--- src/rtl/song_sequencer_pkg.sv ---
// Shared widths, ROM word layout and FSM encoding for the song sequencer and its note ROM.
package song_sequencer_pkg;

    localparam int unsigned NOTE_W = 6;
    localparam int unsigned DUR_W  = 6;
    localparam int unsigned IDX_W  = 5;
    localparam int unsigned SONG_W = 2;
    localparam int unsigned ADDR_W = SONG_W + IDX_W;
    localparam int unsigned ROM_W  = NOTE_W + DUR_W;

    localparam int unsigned NOTE_MSB = 11;
    localparam int unsigned NOTE_LSB = 6;
    localparam int unsigned DUR_MSB  = 5;
    localparam int unsigned DUR_LSB  = 0;

    localparam logic [DUR_W-1:0] TERM_DUR = '0;
    localparam logic [IDX_W-1:0] IDX_LAST = '1;

    typedef enum logic [2:0] {
        StIdle  = 3'd0,
        StFetch = 3'd1,
        StLatch = 3'd2,
        StEmit  = 3'd3,
        StWait  = 3'd4,
        StNext  = 3'd5,
        StDone  = 3'd6
    } state_e;

    function automatic logic is_terminator(input logic [ROM_W-1:0] word);
        return word[DUR_MSB:DUR_LSB] == TERM_DUR;
    endfunction

endpackage

--- src/rtl/song_sequencer_if.sv ---
// Controller / note-player / ROM signals seen by the song sequencer.
interface song_sequencer_if;
    import song_sequencer_pkg::*;

    logic              play;
    logic              reset_player;
    logic [SONG_W-1:0] song;
    logic              note_done;
    logic [ADDR_W-1:0] rom_addr;
    logic [ROM_W-1:0]  rom_data;
    logic [NOTE_W-1:0] note;
    logic [DUR_W-1:0]  duration;
    logic              new_note;
    logic              song_done;

    modport master (
        output play, reset_player, song, note_done, rom_data,
        input  rom_addr, note, duration, new_note, song_done
    );

    modport slave (
        input  play, reset_player, song, note_done, rom_data,
        output rom_addr, note, duration, new_note, song_done
    );

endinterface

--- src/rtl/song_sequencer.sv ---
// Walks the selected song's ROM entries, strobes each note to the note player and waits for
// note_done; pulses song_done at a terminator or after the last slot.
module song_sequencer
    import song_sequencer_pkg::*;
(
    input logic             clk,
    input logic             reset,
    song_sequencer_if.slave bus
);

    state_e            state_q, state_d;
    logic [IDX_W-1:0]  idx_q, idx_d;
    logic [NOTE_W-1:0] note_q, note_d;
    logic [DUR_W-1:0]  dur_q, dur_d;
    logic              new_note;
    logic              song_done;

    always_comb begin
        state_d   = state_q;
        idx_d     = idx_q;
        note_d    = note_q;
        dur_d     = dur_q;
        new_note  = 1'b0;
        song_done = 1'b0;

        case (state_q)
            StIdle: begin
                if (bus.play) begin
                    state_d = StFetch;
                end
            end
            StFetch: state_d = StLatch;
            StLatch: begin
                if (is_terminator(bus.rom_data)) begin
                    state_d = StDone;
                end else begin
                    note_d  = bus.rom_data[NOTE_MSB:NOTE_LSB];
                    dur_d   = bus.rom_data[DUR_MSB:DUR_LSB];
                    state_d = StEmit;
                end
            end
            // Strobe is gated by play so a pause during the fetch holds the note back.
            StEmit: begin
                if (bus.play) begin
                    new_note = 1'b1;
                    state_d  = StWait;
                end
            end
            StWait: begin
                if (bus.note_done) begin
                    state_d = StNext;
                end
            end
            StNext: begin
                if (idx_q == IDX_LAST) begin
                    state_d = StDone;
                end else begin
                    idx_d   = idx_q + IDX_W'(1);
                    state_d = StIdle;
                end
            end
            StDone: begin
                song_done = 1'b1;
                idx_d     = '0;
                state_d   = StIdle;
            end
            default: state_d = StIdle;
        endcase

        // Player restart overrides everything but leaves the last note on the outputs.
        if (bus.reset_player) begin
            state_d   = StIdle;
            idx_d     = '0;
            new_note  = 1'b0;
            song_done = 1'b0;
        end
    end

    always_ff @(posedge clk or posedge reset) begin
        if (reset) begin
            state_q <= StIdle;
            idx_q   <= '0;
            note_q  <= '0;
            dur_q   <= '0;
        end else begin
            state_q <= state_d;
            idx_q   <= idx_d;
            note_q  <= note_d;
            dur_q   <= dur_d;
        end
    end

    assign bus.rom_addr  = {bus.song, idx_q};
    assign bus.note      = note_q;
    assign bus.duration  = dur_q;
    assign bus.new_note  = new_note;
    assign bus.song_done = song_done;

endmodule

--- src/flat_wrapper.sv ---
// flat-port wrapper written by rule: the top's interface ports become plain ports
module song_sequencer_flat import song_sequencer_pkg::*;
  (clk, reset, bus_play, bus_reset_player, bus_song, bus_note_done, bus_rom_data, bus_rom_addr, bus_note, bus_duration, bus_new_note, bus_song_done);
  song_sequencer_if bus_i ();
  input logic clk;
  input logic reset;
  input wire logic [$bits(bus_i.play)-1:0] bus_play;
  input wire logic [$bits(bus_i.reset_player)-1:0] bus_reset_player;
  input wire logic [$bits(bus_i.song)-1:0] bus_song;
  input wire logic [$bits(bus_i.note_done)-1:0] bus_note_done;
  input wire logic [$bits(bus_i.rom_data)-1:0] bus_rom_data;
  output wire logic [$bits(bus_i.rom_addr)-1:0] bus_rom_addr;
  output wire logic [$bits(bus_i.note)-1:0] bus_note;
  output wire logic [$bits(bus_i.duration)-1:0] bus_duration;
  output wire logic [$bits(bus_i.new_note)-1:0] bus_new_note;
  output wire logic [$bits(bus_i.song_done)-1:0] bus_song_done;
  assign bus_i.play = bus_play;
  assign bus_i.reset_player = bus_reset_player;
  assign bus_i.song = bus_song;
  assign bus_i.note_done = bus_note_done;
  assign bus_i.rom_data = bus_rom_data;
  assign bus_rom_addr = bus_i.rom_addr;
  assign bus_note = bus_i.note;
  assign bus_duration = bus_i.duration;
  assign bus_new_note = bus_i.new_note;
  assign bus_song_done = bus_i.song_done;
  song_sequencer u_core (.clk(clk), .reset(reset), .bus(bus_i));
endmodule
--- config.mk ---
export PLATFORM = asap7
export DESIGN_NAME = song_sequencer_flat
export DESIGN_NICKNAME = d
export VERILOG_FILES = /design/src/rtl/song_sequencer_pkg.sv /design/src/rtl/song_sequencer_if.sv /design/src/rtl/song_sequencer.sv /design/src/flat_wrapper.sv
export SDC_FILE = /design/constraint.sdc
export NUM_CORES = 1
export LEC_CHECK = 0
export BUFFER_PORTS_ARGS = -buffer_cell BUFx2_ASAP7_75t_R
export CAP_MARGIN = 20
export CELL_PAD_IN_SITES_DETAIL_PLACEMENT = 2
export CELL_PAD_IN_SITES_GLOBAL_PLACEMENT = 2
export CORE_AREA = 1.2 1.2 8.9 9.1
export CORNER = BC
export DETAILED_ROUTE_END_ITERATION = 6
export DIE_AREA = 0 0 10.1 10.3
export MAX_ROUTING_LAYER = M5
export PLACE_DENSITY_LB_ADDON = 0.12
export SETUP_SLACK_MARGIN = 2.0
export SKIP_CTS_REPAIR_TIMING = 1
export SYNTH_ARGS = -nofsm -noshare
export SYNTH_HDL_FRONTEND = slang
export SYNTH_SLANG_ARGS = --single-unit
--- constraint.sdc ---
# times in ps, capacitances in fF
create_clock -name clk -period 190 [get_ports clk]
set_clock_uncertainty 15 [all_clocks]
set_input_delay 19 -clock clk [delete_from_list [all_inputs] [get_ports clk]]
set_output_delay 19 -clock clk [all_outputs]
set_load 2 [all_outputs]
==> parameters.txt, run 1 <==
Parameter                              Value

Status
  Run status    completed

Timing
  Final critical delay including setup and external delays    187 ps
  RSZ-0062 raised after global routing    yes
  Fmax achieved    5340 MHz
  Final Slew Violations    0
  Share of the clock period used by the worst path    0.986
  Minimum hold slack    3.25 ps
  Worst Tran Pin Value    125 ps
  Final Hold Violating Endpoints    0
  Count of final setup violators    0
  Final setup margin    2.67 ps
  Worst slew margin    0.610

GRT
  Overflow left after global routing    0
  Most used routing layer in global routing    M2
  GR Util M4    0.0182
  Aggregate global-route resource usage    0.0615
  Pin count of the biggest net entering global routing    21
  Global-route wire length before repair    632 um
  Number of global-route vias before repair    1328
  M2 usage    0.0960
  GRT M3 Usage    0.0935

Drt
  Router iterations before antenna repair    2
  Antenna Nets Post-Route    0
  Count of unresolved DRC violations after routing    0
  Starting DRC count in detailed routing    18
  Total Wirelength    425 um
  Average vias per placed instance    5.25
  Detail-routed net length per standard cell    1.58 um
  Vias post-DR    1413

Final layout
  Fraction of final layout cells with drive strength greater than 1    0.526
  Fin util    0.436
  Number of diodes    0
  Count of non-filler cells in the finished layout    269
  Area added between synthesis and finish    48.1%
  Total number of nets in the final design    233

Setup path
  Top cell family by delay on the critical path    flip-flops
  Setup slack of the worst register-to-register path    4 ps
  Buffers plus inverters on the worst setup path    3
  Required time of the critical path    156 ps
  Sequence of cells on the critical path    BUFx3, BUFx6f, AND3x1, BUFx3
  Max stage delay cell, worst path    DFFASRHQNx1
  Endpoint kind of the worst setup timing path    output pin
  Type of the setup path with the least slack    reg2out
  Slowest Stage Delay on Critical Path    52 ps
  Cell mode on critical path    BUFx3
  Worst Setup Start Kind    flop
  Biggest fanout along the worst timing path    5
  Crit path DAT    153 ps

Pwr
  Internal portion of total power    0.000530 W
  Power per cell area    33100 nW/um2
  VDD IR-drop max    4.32 mV
  Combinational fraction of design power    0.587
  Net Switching    0.000299 W
  Total leakage power    12.8 nW
  Sequential cell fraction of total power    0.297
  Clock power share    0.116
  Switching share of power    0.361

Logic synthesis
  Synth warnings    1
  Share of the yosys chip area belonging to registers    0.448
  Number of synthesized register bits    20
  Number of different library cells in the post-synthesis netlist    29
  Synthesized area    16.9 um2
  Syn_area_per_cell    0.142 um2
  Primary FF master, synth    DFFASRHQNx1
  Async SR Flop Fraction    1.00
  Syn Inst Count    119

Placement
  IO buf count    35
  Last weighted congestion value of the routability-driven placer    0.593
  Placement-stage worst setup slack    13.9 ps
  Count of placed standard cells including taps    231
  HPWL after DPL    310 um

Clocking
  Clk root buf    BUFx2
  Clock Sinks    20
  CTS max path bufs    2
  TritonCTS clock tree    done
  Worst-skew pair later-pin latency    35 ps
  Worst-path clk slew    25 ps
  H-tree lvl count    1
  CTS Buf Count    3

Floorplanning
  Vert. Die Dim    10.3 um
  Die area    104 um2
  Initial cell density of the core    0.294
  Die outline width    10.1 um
  Std-Cell Core Area    57.6 um2
  Boundary Pins    40
  Row count    28

Min path
  Hold crit path type    in2reg

Flow run
  # Max-Cap Violations    0
[final timing paths]
check / startpoint / end / depth (start not counted)
worst max-delay path: u_core.state_q[0] / bus_song_done / 4
worst min-delay path: bus_play / u_core.state_q[2] / 5
worst max register to register: u_core.state_q[0] / u_core.state_q[2] / 7
worst min register to register: u_core.bus.duration[4] / u_core.bus.duration[4] / 2
max in group asynchronous: reset / u_core.bus.note[4] / 3
min in group asynchronous: reset / u_core.idx_q[4] / 3
[sequential cells by signal (all words and copies together) (netlist names)]
register,cells
u_core.bus.note,6
u_core.state_q,3
u_core.bus.duration,6
u_core.idx_q,5
[synthesized netlist by cell type, types with 2 or more instances]
| library cell | count | area [um2] |
|---|---|---|
| XNOR2x1 | 2 | 0.350 |
| OR4x1 | 3 | 0.306 |
| AND4x1 | 2 | 0.204 |
| BUFx2 | 3 | 0.219 |
| AND3x1 | 3 | 0.262 |
| AOI211x1 | 2 | 0.350 |
| AO21x1 | 11 | 0.962 |
| OA21x2 | 13 | 1.33 |
| OR3x1 | 5 | 0.437 |
| NAND2x1 | 2 | 0.175 |
| BUFx6f | 5 | 0.729 |
| AO22x1 | 2 | 0.262 |
| DFFASRHQNx1 | 20 | 7.58 |
| NAND2x2 | 2 | 0.292 |
| NOR2x1 | 6 | 0.525 |
| INVx1 | 23 | 1.01 |
| AND2x2 | 3 | 0.262 |
[layout by cell type, fill, tap and decap left out, drive strengths merged]
master	n
AND2	4
AND3	4
AND4	2
AND5	2
AO21	12
AO22	2
AOI21	1
AOI211	2
BUF	83
DFFASRHQN	20
INV	24
NAND2	4
NOR2	6
OA21	13
OA31	1
OR3	6
OR4	3
OR5	1
TIEHI	20
XNOR2	3
[stage by stage]
step | setup TNS [ps] | cell area (um2) | power [W]
2_1_floorplan | 0 | 17.8 | 0.000598
3_3_place_gp | 0 | 21.9 | 0.000674
3_5_place_dp | 0 | 21.9 | 0.000680
4_1_cts | -27.0 | 22.3 | 0.000776
5_1_grt | -19.1 | 25.1 | 0.000869
6_report | 0 | 25.1 | 0.000830
[power by group through the flow]
stage	sequential [W]	clock (W)	combinational, W
2_1_floorplan	0.000248	0	0.000350
3_3_place_gp	0.000258	0	0.000415
3_5_place_dp	0.000260	0	0.000420
4_1_cts	0.000255	0.0000988	0.000423
5_1_grt	0.000250	0.000104	0.000514
6_report	0.000246	0.0000964	0.000487
[worst reg2reg max path, stage by stage, from the launching register on]
cell,delay [ps]
DFFASRHQNx1,52
BUFx3,20
BUFx6f,14
BUFx3,12
NOR2x1,8
OR4x1,26
AO21x2,21
NAND2x2,9
[cell families (layout without fill, tap and decap cells)]
group | after synthesis | count (layout) | synth area share
XOR/XNOR | 3 | 3 | 0.0301
AO/OA/AOI/OAI | 31 | 31 | 0.197
AND/OR/NAND/NOR | 32 | 32 | 0.203
buffers and inverters | 32 | 107 | 0.120
other | 1 | 20 | 0.00258
flip-flops | 20 | 20 | 0.448
[layer usage]
metal / vias to the layer above / wire (um)
M3: 60 / 218
M2: 770 / 156
M5: 0 / 23
M4: 29 / 27
M6: 0 / 0
M7: - / 0
M1: 554 / -
[final cells by class]
cell class	count	area, um2
clock buffers	4	0.394
well taps	56	1.63
inverters	24	1.09
repair buffers	79	6.15
fillers	404	32.5
tie cells	20	0.875
multi-input cells	66	7.36
flip-flops and latches	20	7.58
No activity file was read; power rests on OpenSTA's default activity.
==> run 2, diff against run 1 <==
Settings changed: BUFFER_PORTS_ARGS -buffer_cell BUFx2_ASAP7_75t_R to unset, DONT_BUFFER_PORTS set to 1.
==> parameters.txt, run 2 (same netlist as run 1, synthesis figures left out) <==
Parameter                              Value

Final layout
  Fill cell count    391 (-3.2%)
  Number of diodes    0 (unchanged)
  Fraction of final layout cells with drive strength greater than 1    0.447 (-0.0790)
  Count of non-filler cells in the finished layout    244 (-9.3%)
  Summed area of non-filler cells in the final layout    22.9 um2 (-8.8%)
  Area added between synthesis and finish    35.0%
  Fin util    0.397 (-0.0385)
  Top library cells by usage in the layout, fill and taps aside    BUFx2 (45), INVx1 (23), DFFASRHQNx1 (20), TIEHIx1 (20)
  Most common cell after layout, fill and taps aside    BUFx2
  Total number of nets in the final design    209 (-10%)

Setup path
  Top cell family by delay on the critical path    flip-flops
  Required time of the critical path    156 ps (about the same)
  Crit path DAT    149 ps (-4 ps)
  Type of the setup path with the least slack    reg2out
  Max stage delay cell, worst path    DFFASRHQNx1
  Biggest fanout along the worst timing path    7 (+2)
  Slowest Stage Delay on Critical Path    52 ps (about the same)
  Endpoint kind of the worst setup timing path    output pin
  Buffers plus inverters on the worst setup path    1 (-2)
  Worst Setup Start Kind    flop
  Sequence of cells on the critical path    BUFx3, NOR2x1, AND4x1

Drt
  Router iterations before antenna repair    2 (unchanged)
  Vias post-DR    1300 (-8.0%)
  Count of unresolved DRC violations after routing    0 (unchanged)
  WL M3    207 um (-5.0%)
  Average vias per placed instance    5.33 (+1.4%)
  Total Wirelength    421 um (-0.94%)
  Starting DRC count in detailed routing    26 (+8)
  Antenna Nets Post-Route    0 (unchanged)
  M4 wirelength from detailed routing    37 um (+37%)
  Length of routed wiring on M2    148 um (-5.1%)
  Detail-routed net length per standard cell    1.73 um (+9.2%)

Clocking
  Clock Sinks    20 (unchanged)
  Clk root buf    BUFx2
  CTS Buf Count    3 (unchanged)
  H-tree lvl count    1 (unchanged)
  Worst-skew pair later-pin latency    34 ps (about the same)
  CTS max path bufs    2 (unchanged)
  TritonCTS clock tree    done
  Worst-path clk slew    25 ps (about the same)

Timing
  Final critical delay including setup and external delays    183 ps (-4.20 ps)
  Count of final setup violators    0 (unchanged)
  Final Hold Violating Endpoints    21 (+21)
  Share of the clock period used by the worst path    0.964 (-0.0221)
  Worst Tran Pin Value    124 ps (-1.21 ps)
  Fmax achieved    5460 MHz (+2.3%)
  Final Slew Violations    0 (unchanged)
  RSZ-0062 raised after global routing    no
  Worst slew margin    0.614 (+0.00377)
  Minimum hold slack    -4.03 ps (-7.28 ps)

GRT
  Aggregate global-route resource usage    0.0578 (-0.00366)
  Overflow left after global routing    0 (unchanged)
  Number of global-route vias before repair    1177 (-11%)
  Global-route wire length before repair    578 um (-8.5%)
  Pin count of the biggest net entering global routing    21 (unchanged)

Placement
  Last weighted congestion value of the routability-driven placer    0.606 (+2.1%)
  Placed instance area    19.1 um2 (-13%)
  HPWL after DPL    289 um (-6.8%)
  Count of placed standard cells including taps    193 (-16%)
  IO buf count    0 (-100%)

Floorplanning
  Die area    104 um2 (unchanged)
  Std-Cell Core Area    57.6 um2 (unchanged)
  Vert. Die Dim    10.3 um (unchanged)
  Initial cell density of the core    0.294 (unchanged)
  Row count    28 (unchanged)
  Die outline width    10.1 um (unchanged)
  Boundary Pins    40 (unchanged)

Pwr
  VDD IR-drop max    4.58 mV (+6.1%)
  Total design power    0.000713 W (-14%)
  Power per cell area    31200 nW/um2 (-5.8%)
  Total leakage power    10.9 nW (-15%)

Status
  Violations in the final reports    hold timing
  Run status    complete, but fails checks

Flow run
  # Max-Cap Violations    0 (unchanged)

Min path
  Hold crit path type    in2async
[run 2: path summary, 6_finish.rpt]
path	start	end	slack, ps	depth (start not counted)
max	u_core.state_q[1]	bus_new_note	7	3
min	reset	u_core.idx_q[2]	-4	2
max reg2reg	u_core.state_q[0]	u_core.state_q[1]	8	5
min reg2reg	u_core.bus.duration[4]	u_core.bus.duration[4]	39	2
max in group asynchronous	reset	u_core.state_q[2]	143	2
min in group clk	bus_play	u_core.state_q[0]	-2	4
[run 2: where the power goes]
part,switching (W),total (W),internal (W)
Clock,0.0000476,0.0000693,0.0000217
Combinational,0.000202,0.000397,0.000195
Sequential,0.0000224,0.000247,0.000224
Total,0.000272,0.000713,0.000441
[run 2: per-stage QoR]
step | TNS [ps] | hold slack [ps] | setup slack, ps
5_1_grt | 0 | 0.289 | 1.43
3_3_place_gp | 0 | 0.0684 | 11.1
3_5_place_dp | 0 | -0.251 | 6.75
6_report | 0 | -4.03 | 6.86
4_1_cts | -5.41 | -39.4 | -5.41
2_1_floorplan | 0 | -1.42 | 10.6
[run 2: final cells by class]
class / instances / area [um2] / share of cell area
Sequential cell: 20 / 7.58 / 0.331
Clock buffer: 3 / 0.219 / 0.00956
Inverter: 24 / 1.08 / 0.0472
Tap cell: 56 / 1.63 / 0.0714
Timing Repair Buffer: 55 / 4.20 / 0.184
Multi-Input combinational cell: 66 / 7.29 / 0.319
Tie cell: 20 / 0.875 / 0.0382
[run 2: layer usage]
layer / share of wire / global-route usage
M7: 0 / -
M6: 0 / -
M5: 0.069 / 0.0232
M4: 0.088 / 0.0174
M3: 0.49 / 0.0848
M2: 0.35 / 0.0926
==> run 3, diff against run 2 <==
Settings changed: CORE_AREA 1.2 1.2 8.9 9.1 to 1.2 1.2 10 8.1, DIE_AREA 0 0 10.1 10.3 to 0 0 11.2 9.3, PLACE_DENSITY_LB_ADDON 0.12 to 0.1, RECOVER_POWER set to 50.
==> parameters.txt, run 3 (same netlist as run 1, synthesis figures left out) <==
Parameter                              Value

Drt
  Count of unresolved DRC violations after routing    0 (unchanged)
  Antenna Nets Post-Route    0 (unchanged)
  Vias post-DR    1366 (+5.1%)
  Detail-routed net length per standard cell    1.77 um (+2.8%)
  Average vias per placed instance    5.62 (+5.5%)
  Total Wirelength    431 um (+2.4%)
  Starting DRC count in detailed routing    25 (-3.8%)
  Router iterations before antenna repair    2 (unchanged)

Clocking
  H-tree lvl count    1 (unchanged)
  Worst-path clk slew    26 ps (about the same)
  CTS max path bufs    2 (unchanged)
  Clock Sinks    20 (unchanged)
  TritonCTS clock tree    done
  Worst-skew pair later-pin latency    35 ps (+2 ps)
  Clk root buf    BUFx2
  CTS Buf Count    3 (unchanged)

Placement
  Placement-stage worst setup slack    12.7 ps (+5.94 ps)
  Count of placed standard cells including taps    189 (-2.1%)
  HPWL after DPL    293 um (+1.5%)
  IO buf count    0 (unchanged)
  Last weighted congestion value of the routability-driven placer    0.545 (-10%)

Timing
  Share of the clock period used by the worst path    0.971 (+0.00714)
  Final Hold Violating Endpoints    0 (-100%)
  Fmax achieved    5420 MHz (-0.74%)
  RSZ-0062 raised after global routing    yes
  Final critical delay including setup and external delays    184 ps (+1.36 ps)
  Setup TNS after final layout    0 ps (unchanged)
  Final setup margin    5.51 ps (-1.36 ps)
  Count of final setup violators    0 (unchanged)
  Worst Tran Pin Value    65.6 ps (-58.1 ps)
  Worst slew margin    0.795 (+0.182)
  Final Slew Violations    0 (unchanged)

Pwr
  Total leakage power    11.2 nW (+3.2%)
  Power per cell area    31400 nW/um2 (+0.95%)
  VDD IR-drop max    5.51 mV (+20%)

Floorplanning
  Std-Cell Core Area    59.0 um2 (+2.6%)
  Vert. Die Dim    9.30 um (-9.7%)
  Die area    104 um2 (+0.12%)
  Die outline width    11.2 um (+11%)
  Row count    25 (-11%)
  Initial cell density of the core    0.287 (-0.00741)
  Boundary Pins    40 (unchanged)

Min path
  Hold crit path type    in2reg
  Source of the worst hold timing path    bus_play
  WHS Path Cells    4
  Worst Hold Endpoint    u_core.state_q[0]

Setup path
  Length in cells of the worst reg-to-reg path    5 (unchanged)
  Biggest fanout along the worst timing path    5 (-2)
  Setup slack of the worst register-to-register path    6 ps (-2 ps)
  Worst Setup Start Kind    flop
  FF-to-FF End    u_core.state_q[1]
  Critical register-to-register path startpoint    u_core.state_q[0]
  Crit path DAT    194 ps (+45 ps)
  Endpoint kind of the worst setup timing path    flop
  Required time of the critical path    200 ps (+44 ps)
  Type of the setup path with the least slack    reg2reg

Flow run
  # Max-Cap Violations    0 (unchanged)

Final layout
  Number of diodes    0 (unchanged)
  Total number of nets in the final design    213 (+1.9%)
  Area added between synthesis and finish    37.6%
  Fraction of final layout cells with drive strength greater than 1    0.482 (+0.0351)
  Most common cell after layout, fill and taps aside    BUFx2
  Count of non-filler cells in the finished layout    243 (-0.41%)
  Top library cells by usage in the layout, fill and taps aside    BUFx2 (50), INVx1 (22), DFFASRHQNx1 (20), TIEHIx1 (20), OA21x2 (13)

GRT
  Pin count of the biggest net entering global routing    21 (unchanged)
  Aggregate global-route resource usage    0.0599 (+0.00207)
  Overflow left after global routing    0 (unchanged)
  Number of global-route vias before repair    1194 (+1.4%)
  Global-route wire length before repair    601 um (+4.0%)

Status
  Run status    completed
==> run 3: final cells by class <==
class / count / area, um2
inverters: 24 / 1.09
repair buffers: 59 / 4.48
clock inverters: 1 / 0.0729
flip-flops and latches: 20 / 7.58
well taps: 50 / 1.46
multi-input cells: 66 / 7.54
tie cells: 20 / 0.875
clock buffers: 3 / 0.219
fillers: 401 / 35.7
==> run 3: how the worst max path moves through the flow <==
stage / startpoint / to / slack, ps
global placement: u_core.state_q[0] / u_core.state_q[1] / 16
global route: u_core.state_q[0] / bus_new_note / -0.1
CTS: u_core.state_q[0] / bus_new_note / -8
finish: u_core.state_q[0] / u_core.state_q[1] / 6
floorplan: u_core.idx_q[1] / u_core.idx_q[1] / 11
detailed placement: u_core.state_q[0] / u_core.state_q[1] / 13
==> run 3: stage by stage <==
step / util / power [W] / hold WS, ps / cell area (um2)
5_1_grt: 0.395 / 0.000764 / 1.49 / 23.3
3_3_place_gp: 0.323 / 0.000610 / -0.364 / 19.1
4_1_cts: 0.328 / 0.000692 / -41.1 / 19.4
3_5_place_dp: 0.323 / 0.000615 / -0.391 / 19.1
2_1_floorplan: - / 0.000598 / -1.42 / 17.8
6_report: 0.395 / 0.000733 / 0.442 / 23.3
==> run 3: power breakdown <==
part	internal, W	switching, W
Sequential	0.000224	0.0000228
Combinational	0.000202	0.000207
Clock	0.0000245	0.0000526
Total	0.000451	0.000283
==> run 3: worst max-delay path, stage by stage (launching register included) <==
cell and delay, ps:
DFFASRHQNx1 58, BUFx3 20, XNOR2x2 23, AND3x4 22, OA31x2 21, OA21x2 15
==> run 3: routing by layer <==
metal / part of all wire / wire [um] / vias up / GRT usage
M2: 0.39 / 170 / 760 / 0.106
M6: 0 / 0 / 0 / -
M1: - / - / 515 / -
M7: 0 / 0 / - / -
M4: 0.056 / 24 / 28 / 0.0194
M5: 0.060 / 26 / 0 / 0.0192
M3: 0.49 / 210 / 63 / 0.0823
